<file path="src/rtl/intersection_phase_scheduler_if.sv">
// Signal bundle between the intersection phase scheduler (slave) and the
// sensors/lamp drivers around it (master).
interface intersection_phase_scheduler_if;
    logic [3:0] sensor;
    logic       ped_req;
    logic       emergency;
    logic [1:0] emer_dir;
    logic [3:0] green;
    logic [3:0] yellow;
    logic       walk;
    logic [1:0] phase;
    logic [1:0] state;

    modport master (
        output sensor, ped_req, emergency, emer_dir,
        input  green, yellow, walk, phase, state
    );

    modport slave (
        input  sensor, ped_req, emergency, emer_dir,
        output green, yellow, walk, phase, state
    );
endinterface

</file>
<file path="src/rtl/intersection_phase_scheduler.sv">
// Four-approach signal scheduler: round-robin green with gap-out/max-out, yellow and
// all-red clearance, a pedestrian walk phase and emergency preemption.
module intersection_phase_scheduler #(
    parameter int MIN_GREEN = 4,
    parameter int MAX_GREEN = 10,
    parameter int YELLOW_T  = 3,
    parameter int ALL_RED_T = 2,
    parameter int WALK_T    = 6,
    parameter int CNT_W     = 5
) (
    input logic                           clk,
    input logic                           rst,
    intersection_phase_scheduler_if.slave bus
);
    localparam logic [1:0] ST_ALL_RED = 2'd0;
    localparam logic [1:0] ST_GREEN   = 2'd1;
    localparam logic [1:0] ST_YELLOW  = 2'd2;
    localparam logic [1:0] ST_WALK    = 2'd3;

    localparam logic [CNT_W-1:0] CNT_MAX      = {CNT_W{1'b1}};
    localparam logic [CNT_W-1:0] MIN_GREEN_LAST = CNT_W'(MIN_GREEN - 1);
    localparam logic [CNT_W-1:0] MAX_GREEN_LAST = CNT_W'(MAX_GREEN - 1);
    localparam logic [CNT_W-1:0] YELLOW_LAST  = CNT_W'(YELLOW_T - 1);
    localparam logic [CNT_W-1:0] ALL_RED_LAST = CNT_W'(ALL_RED_T - 1);
    localparam logic [CNT_W-1:0] WALK_LAST    = CNT_W'(WALK_T - 1);

    logic [1:0]       state_q, state_d;
    logic [1:0]       phase_q, phase_d;
    logic [CNT_W-1:0] cnt_q, cnt_d;
    logic [3:0]       req_lat_q, req_lat_d;
    logic             ped_lat_q, ped_lat_d;

    logic [3:0] phase_onehot;
    logic       demand_other;
    logic       any_req;
    logic [1:0] rr_next;
    logic [1:0] rr_cand;

    assign phase_onehot = 4'b0001 << phase_q;
    assign demand_other = ped_lat_q | (|(req_lat_q & ~phase_onehot));
    assign any_req      = |req_lat_q;

    // Scan from phase+4 (i.e. phase itself) down to phase+1 so the nearest
    // successor of the last served approach ends up winning.
    always_comb begin
        rr_next = phase_q;
        rr_cand = phase_q;
        for (int k = 4; k >= 1; k--) begin
            rr_cand = phase_q + 2'(k);
            if (req_lat_q[rr_cand]) rr_next = rr_cand;
        end
    end

    always_comb begin
        // NOTE: every combinational output gets a default first so no path infers a latch.
        state_d = state_q;
        phase_d = phase_q;
        case (state_q)
            ST_ALL_RED: begin
                if (cnt_q >= ALL_RED_LAST) begin
                    if (bus.emergency) begin
                        state_d = ST_GREEN;
                        phase_d = bus.emer_dir;
                    end else if (ped_lat_q) begin
                        state_d = ST_WALK;
                    end else if (any_req) begin
                        state_d = ST_GREEN;
                        phase_d = rr_next;
                    end
                end
            end
            ST_GREEN: begin
                if (bus.emergency) begin
                    if (bus.emer_dir != phase_q) state_d = ST_YELLOW;
                end else if (demand_other &&
                             ((cnt_q >= MIN_GREEN_LAST && !bus.sensor[phase_q]) ||
                              cnt_q >= MAX_GREEN_LAST)) begin
                    state_d = ST_YELLOW;
                end
            end
            ST_YELLOW: begin
                if (cnt_q >= YELLOW_LAST) state_d = ST_ALL_RED;
            end
            default: begin
                if (bus.emergency || cnt_q >= WALK_LAST) state_d = ST_ALL_RED;
            end
        endcase
    end

    always_comb begin
        cnt_d = (cnt_q == CNT_MAX) ? cnt_q : cnt_q + 1'b1;
        if (state_d != state_q) cnt_d = '0;
    end

    // Clears are applied after the sets so a coincident request is absorbed by the service.
    always_comb begin
        req_lat_d = req_lat_q | bus.sensor;
        ped_lat_d = ped_lat_q | bus.ped_req;
        if (state_d == ST_GREEN && state_q != ST_GREEN) req_lat_d[phase_d] = 1'b0;
        if (state_d == ST_WALK && state_q != ST_WALK) ped_lat_d = 1'b0;
    end

    // NOTE: state registers use non-blocking assignments so all of them update together.
    always_ff @(posedge clk or negedge rst) begin
        if (!rst) begin
            state_q   <= ST_ALL_RED;
            phase_q   <= 2'd3;
            cnt_q     <= '0;
            req_lat_q <= '0;
            ped_lat_q <= 1'b0;
        end else begin
            state_q   <= state_d;
            phase_q   <= phase_d;
            cnt_q     <= cnt_d;
            req_lat_q <= req_lat_d;
            ped_lat_q <= ped_lat_d;
        end
    end

    assign bus.green  = (state_q == ST_GREEN)  ? phase_onehot : 4'b0000;
    assign bus.yellow = (state_q == ST_YELLOW) ? phase_onehot : 4'b0000;
    assign bus.walk   = (state_q == ST_WALK);
    assign bus.phase  = phase_q;
    assign bus.state  = state_q;
endmodule
</file>
<file path="src/flat_wrapper.sv">
// flat-port wrapper written by rule: the top's interface ports become plain ports
module intersection_phase_scheduler_flat 
#(
    parameter int MIN_GREEN = 4,
    parameter int MAX_GREEN = 10,
    parameter int YELLOW_T  = 3,
    parameter int ALL_RED_T = 2,
    parameter int WALK_T    = 6,
    parameter int CNT_W     = 5
)
  (clk, rst, bus_sensor, bus_ped_req, bus_emergency, bus_emer_dir, bus_green, bus_yellow, bus_walk, bus_phase, bus_state);
  intersection_phase_scheduler_if bus_i ();
  input logic clk;
  input logic rst;
  input wire logic [$bits(bus_i.sensor)-1:0] bus_sensor;
  input wire logic [$bits(bus_i.ped_req)-1:0] bus_ped_req;
  input wire logic [$bits(bus_i.emergency)-1:0] bus_emergency;
  input wire logic [$bits(bus_i.emer_dir)-1:0] bus_emer_dir;
  output wire logic [$bits(bus_i.green)-1:0] bus_green;
  output wire logic [$bits(bus_i.yellow)-1:0] bus_yellow;
  output wire logic [$bits(bus_i.walk)-1:0] bus_walk;
  output wire logic [$bits(bus_i.phase)-1:0] bus_phase;
  output wire logic [$bits(bus_i.state)-1:0] bus_state;
  assign bus_i.sensor = bus_sensor;
  assign bus_i.ped_req = bus_ped_req;
  assign bus_i.emergency = bus_emergency;
  assign bus_i.emer_dir = bus_emer_dir;
  assign bus_green = bus_i.green;
  assign bus_yellow = bus_i.yellow;
  assign bus_walk = bus_i.walk;
  assign bus_phase = bus_i.phase;
  assign bus_state = bus_i.state;
  intersection_phase_scheduler #(.MIN_GREEN(MIN_GREEN), .MAX_GREEN(MAX_GREEN), .YELLOW_T(YELLOW_T), .ALL_RED_T(ALL_RED_T), .WALK_T(WALK_T), .CNT_W(CNT_W)) u_core (.clk(clk), .rst(rst), .bus(bus_i));
endmodule
</file>
<file path="config.mk">
export PLATFORM = ihp-sg13g2
export DESIGN_NAME = intersection_phase_scheduler_flat
export DESIGN_NICKNAME = d
export VERILOG_FILES = /design/src/rtl/intersection_phase_scheduler_if.sv /design/src/rtl/intersection_phase_scheduler.sv /design/src/flat_wrapper.sv
export SDC_FILE = /design/constraint.sdc
export NUM_CORES = 1
export LEC_CHECK = 0
export BUFFER_PORTS_ARGS = -buffer_cell sg13g2_buf_2
export CAP_MARGIN = 20
export CORE_AREA = 18 18 81 84
export DETAILED_ROUTE_END_ITERATION = 10
export DIE_AREA = 0 0 99 102
export PLACE_DENSITY = 0.71
export SYNTH_ARGS = -nofsm -noshare
export SYNTH_HDL_FRONTEND = slang
export SYNTH_SLANG_ARGS = --single-unit
</file>
<file path="constraint.sdc">
create_clock -name clk -period 1.57 [get_ports clk]
set_input_delay 0.0785 -clock clk [delete_from_list [all_inputs] [get_ports clk]]
set_output_delay 0.0785 -clock clk [all_outputs]
set_load 0.02 [all_outputs]
</file>
==> results.toml, run 1 <==
[route]
vias_per_cell = 6.160
drtIter0Drc = 82
ant_nets = 0
drtPass1Iterations = 4
wl_microns = 3731
wl_metal4_microns = 66
wl_metal2_microns = 1948
vias = 1004
metal3WireLength_microns = 1716
drc_errors = 0
drt-wirelength-per-cell_microns = 22.89

[sta]
drv_fanout = 0
finalMaxSlewViolations = 0
fin_crit_sh_pct = 86.34
skew_ns = 0.003247
post-route-min-period_ns = 1.356
clock.fmax_ghz = 0.7377
hold_viol_final = 0
relSlewSlack_pct = 89.74
fin_tns_setup_ns = 0
tightest_slew_ns = 0.2574
setup_viol = 0
rsz0062_at_grt = "false"

[flow_run]
drv_cap = 0

[synth]
yosysWarnings = 1
netlist_area_sq_um = 1882
syn-num-nets = 145
synth_seq_cells = 14
synth_cell_types = 29
avgSynthCellArea_sq_um = 13.94
synth_cells = 135
synth_top_area_cell = "dfrbpq_1"
ys_seq_area_share_pct = 36.45
ys_top_cells_by_area = "dfrbpq_1, a21oi_1, nor2_1"
synth-main-ff-cell = "dfrbpq_1"
synth_top_area_share_pct = 36.45

[global_routing]
grt_pass1_wl_microns = 6249
grt_start_max_net_pins = 9
grt_util_all_layers_pct = 5.403
first_global_vias = 1048
overflow = 0
antenna_found_initial = 0

[place]
io_buffers = 22
gp_congestion = 0.4772
place_inst = 160
hpwl_microns = 3023

[cts]
clkSinkCount = 14
htreeDepth = 1
post_cts_resized = 0
insertion_delay_ns = 0.17
cts_root_buf = "buf_2"
tritoncts = "built"
cts_setup_buffers = 0
cts_hold_buf = 0
cts.clk_slew.worst_paths_ns = 0.08
cts_made_buffers = 3
cts_max_path_buffers = 2

[setup_path]
worstPathCellList = "buf_1, nand2_2, nand2b_1, a221oi_1, a221oi_1, and4_1, a21oi_1"
r2r_cells = 7
crit_type = "reg2reg"
start_kind = "flip-flop"
crit_path_end_kind = "flip-flop"
slowest_delay_ns = 0.29
cpMostUsedCell = "a221oi_1"
cp_max_fo = 6
cp.required_ns = 1.63
arrival_ns = 1.42
cpMaxStageDelayCell = "dfrbpq_1"

[die]
taps = 0
ios = 23
dieWidth_microns = 99
core_area_sq_um = 4010
rows = 17
dieArea_sq_um = 10100
start_util_pct = 46.92
die_h_microns = 102

[layout]
area_growth_pct = 10.22
final_cells = 163
fin_util_pct = 51.72
nFillCells = 257
nets = 175
diodes = 0
layout-drive-gt1-share_pct = 17.79

[min_path]
whs_path_depth = 3
hp-class = "in2reg"

[pwr]
p_leak_nw = 126.8
power_density_nw_per_um2 = 769.5
ir_worst_vdd_mv = 6.139
fin_total_pwr_mw = 1.596

[outcome]
status = "finished, final reports clean"
[Yosys cell counts (2+ instances only)]
master,number
and2_1,3
or4_1,2
xor2_1,2
nand3_1,6
a21oi_1,16
nand2_1,7
a221oi_1,3
nor2_1,20
nor3_1,7
nand2b_1,8
inv_1,8
nor4_1,2
nor2b_1,4
or2_1,4
dfrbpq_1,14
o21ai_1,11
and4_1,2
a21o_1,5
[layer usage]
metal | vias up | global-route usage, % | part of all wire [%]
Metal5 | - | 0 | 0
Metal4 | 0 | 0 | 1.8
Metal3 | 15 | 8.584 | 46
Metal2 | 448 | 13.49 | 52
Metal1 | 541 | - | -
[cell families (layout without fill, tap and decap cells)]
group / after synthesis / after routing / share of synthesized area [%]
compound gates: 36 / 36 / 19.28
xor+xnor: 2 / 2 / 1.543
buf+inv: 11 / 39 / 6.461
flops: 14 / 14 / 36.45
mux: 1 / 1 / 2.025
simple gates: 71 / 71 / 34.23
[sequential cells by signal, summed over array words and instances (netlist names)]
register and cells:
u_core.cnt_q 5, u_core.bus.phase 2, u_core.req_lat_q 4, u_core.bus.state 2, u_core.ped_lat_q 1
[cells in the final DEF (no fill, tap or decap), drive strengths merged]
cell type,synthesis,layout
a221oi,3,3
nor2,20,20
inv,8,8
a22oi,1,1
dfrbpq,14,14
and2,3,3
nand3,6,6
a21o,5,5
and4,2,2
or3,1,1
or4,2,2
or2,4,4
nand4,1,1
o21ai,11,11
mux4,1,1
nor2b,5,5
nor3,8,8
xor2,2,2
buf,3,31
nand2b,9,9
a21oi,16,16
nand2,8,8
nor4,2,2
[worst max-delay path: cells and delay by family (launching register included)]
| kind | cells | cell delay [ns] |
|---|---|---|
| AO/OA/AOI/OAI | 3 | 0.38 |
| buffers and inverters | 1 | 0.18 |
| flip-flops | 1 | 0.29 |
| AND/OR/NAND/NOR | 3 | 0.40 |
[through the flow]
step | area [sq um] | worst slack [ns] | hold slack (ns)
floorplan | 1882 | 0.4338 | 0.1755
global placement | 2047 | 0.2771 | 0.2566
detailed placement | 2047 | 0.2486 | 0.2559
CTS | 2074 | 0.2253 | 0.07353
global route | 2074 | 0.07157 | 0.07704
finish | 2074 | 0.2145 | 0.07615
[path summary, 6_finish.rpt]
check / from / endpoint / slack (ns)
worst max-delay path: u_core.bus.phase[0] / u_core.req_lat_q[1] / 0.21
worst min-delay path: bus_ped_req / u_core.ped_lat_q / 0.08
worst max register to register: u_core.bus.phase[0] / u_core.req_lat_q[1] / 0.21
worst min register to register: u_core.cnt_q[0] / u_core.cnt_q[0] / 0.37
max in group asynchronous: rst / u_core.req_lat_q[0] / 1.23
min in group asynchronous: rst / u_core.bus.phase[0] / 0.12
[cell type report]
class / instances / area (sq um) / area share [%]
clock buffers: 3 / 27.22 / 1.312
inverters: 8 / 43.55 / 2.100
multi-input cells: 110 / 1074 / 51.79
flip-flops and latches: 14 / 685.8 / 33.07
repair buffers: 28 / 243.1 / 11.72
[power by group]
| part | internal [mW] | switching (mW) |
|---|---|---|
| combinational | 0.313 | 0.399 |
| sequential | 0.641 | 0.137 |
| clock | 0.0385 | 0.0667 |
| total | 0.993 | 0.603 |
No activity file was read; power rests on OpenSTA's default activity.
==> inputs of run 2 (changes only) <==
--- a/config.mk
+++ b/config.mk
@@ -7,10 +7,11 @@
 export LEC_CHECK = 0
 export BUFFER_PORTS_ARGS = -buffer_cell sg13g2_buf_2
 export CAP_MARGIN = 20
-export CORE_AREA = 18 18 81 84
+export CELL_PAD_IN_SITES_DETAIL_PLACEMENT = 1
+export CELL_PAD_IN_SITES_GLOBAL_PLACEMENT = 1
+export CORE_UTILIZATION = 42
 export DETAILED_ROUTE_END_ITERATION = 10
-export DIE_AREA = 0 0 99 102
-export PLACE_DENSITY = 0.71
+export PLACE_DENSITY_LB_ADDON = 0.1
 export SYNTH_ARGS = -nofsm -noshare
 export SYNTH_HDL_FRONTEND = slang
 export SYNTH_SLANG_ARGS = --single-unit
==> run 2 against run 1 <==
Net effect:
- routed wire length up 15%
- count of clock-buffer cells in the layout unchanged
- die area up 2.9%
- clock power about the same
- cell count down 0.61%
- largest cell class unchanged
- critical path depth unchanged
==> results.toml, run 2 (synthesis results as in run 1) <==
[outcome]
status = "finished, final reports clean"

[pwr]
ir_worst_vdd_mv = 4.681
switching_share_pct = 38.60
p_leak_nw = 129.8
power_density_nw_per_um2 = 782.6
pwr-share-comb_pct = 44.8
p_sw_mw = 0.6242
internal_power_mw = 0.9929
fin_total_pwr_mw = 1.617
power_frac_clock_pct = 6.7
seqPwrFrac_pct = 48.5

[cts]
cts_setup_buffers = 0
insertion_delay_ns = 0.18
cts_made_buffers = 3
cts.clk_slew.worst_paths_ns = 0.08
cts_hold_buf = 0
htreeDepth = 1
clkSinkCount = 14
tritoncts = "built"
post_cts_resized = 0
cts_root_buf = "buf_2"
cts_max_path_buffers = 2

[sta]
post-route-min-period_ns = 1.415
fin_tns_setup_ns = 0
rsz0062_at_grt = "false"
fin_crit_sh_pct = 90.13
setup_ws_ns = 0.1550
skew_ns = 0.008281
finalMaxSlewViolations = 0
fin_worst_hold_slack_ns = 0.07211
hold_viol_final = 0
clock.fmax_ghz = 0.7067
setup_viol = 0
drv_fanout = 0
tightest_slew_ns = 0.2560
relSlewSlack_pct = 89.79

[place]
placed_area_sq_um = 2039
hpwl_microns = 3494
gp_congestion = 0.5056
pre_cts_ws_ns = 0.1749
io_buffers = 22
place_inst = 159

[die]
ios = 23
die_h_microns = 101.9
taps = 0
dieWidth_microns = 101.9
rows = 17
dieArea_sq_um = 10390
core_area_sq_um = 4257
start_util_pct = 44.20

[route]
ant_nets = 0
vias_per_cell = 6.272
metal3WireLength_microns = 1700
vias = 1016
wl_metal4_microns = 107
wl_microns = 4285
drc_errors = 0
drtPass1Iterations = 4
drtIter0Drc = 41
drt-wirelength-per-cell_microns = 26.45
wl_metal2_microns = 2476

[global_routing]
antenna_found_initial = 0
gr-usage-metal4_pct = 0
grt_start_max_net_pins = 9
grt_util_all_layers_pct = 5.807
use_metal3_pct = 8.291
top_usage_layer = "Metal2"
overflow = 0
grt_pass1_wl_microns = 6883
first_global_vias = 1064
grt_util_metal2_pct = 16.01

[layout]
final_area_sq_um = 2067
final_cells = 162
layout_common_cells = "buf_2, nor2_1, a21oi_1, dfrbpq_1, o21ai_1"
diodes = 0
largest_reg_flops = 5
largestRegisters = "u_core.cnt_q: 5 flops, u_core.req_lat_q: 4 flops"
nets = 174
fin_util_pct = 48.55
layout_commonest_cell = "buf_2"
nFillCells = 321
area_growth_pct = 9.836
top_register = "u_core.cnt_q"
layout-drive-gt1-share_pct = 17.90

[min_path]
hp-class = "in2reg"

[setup_path]
start_kind = "flip-flop"
crit_path_end_kind = "flip-flop"
crit_type = "reg2reg"
cp_max_fo = 8
r2r_setup_slack_ns = 0.16
cp.required_ns = 1.63
arrival_ns = 1.48

[flow_run]
drv_cap = 0
[run 2: changes by cell type in the layout (fill, tap and decap cells not counted), sizes merged]
| cell | delta |
|---|---|
| buf | -1 |
[run 2: layout make-up]
cell class / count / area, sq um / area share (%)
clock buffers: 3 / 27.22 / 1.317
repair buffers: 27 / 235.9 / 11.41
multi-input cells: 110 / 1074 / 51.98
inverters: 8 / 43.55 / 2.107
flip-flops and latches: 14 / 685.8 / 33.19
[run 2: final timing paths]
kind,start,end,cells after the start
worst max-delay path,u_core.bus.phase[0],u_core.req_lat_q[0],7
worst min-delay path,bus_ped_req,u_core.ped_lat_q,3
worst max register to register,u_core.bus.phase[0],u_core.req_lat_q[0],7
worst min register to register,u_core.cnt_q[0],u_core.cnt_q[0],1
max in group asynchronous,rst,u_core.bus.state[1],2
min in group asynchronous,rst,u_core.req_lat_q[2],1
[run 2: power groups by stage]
| stage | logic [mW] | registers [mW] | clock network, mW |
|---|---|---|---|
| after floorplan | 0.577 | 0.758 | 0 |
| after global placement | 0.708 | 0.787 | 0 |
| after detailed placement | 0.727 | 0.795 | 0 |
| after CTS | 0.731 | 0.784 | 0.110 |
| after global routing | 0.804 | 0.805 | 0.120 |
| final | 0.725 | 0.784 | 0.108 |
[run 2: worst max-delay path, cell delays in order, from the launching register on]
cell      delay [ns]
dfrbpq_1        0.33
buf_1           0.16
nand2_2         0.10
nand2b_1        0.06
a221oi_1        0.07
a221oi_1        0.25
and4_1          0.25
a22oi_1         0.08
[run 2: metal layers]
metal	share of wire (%)	up-vias
Metal1	-	543
Metal2	58	448
Metal3	40	25
Metal4	2.5	0
Metal5	0	-
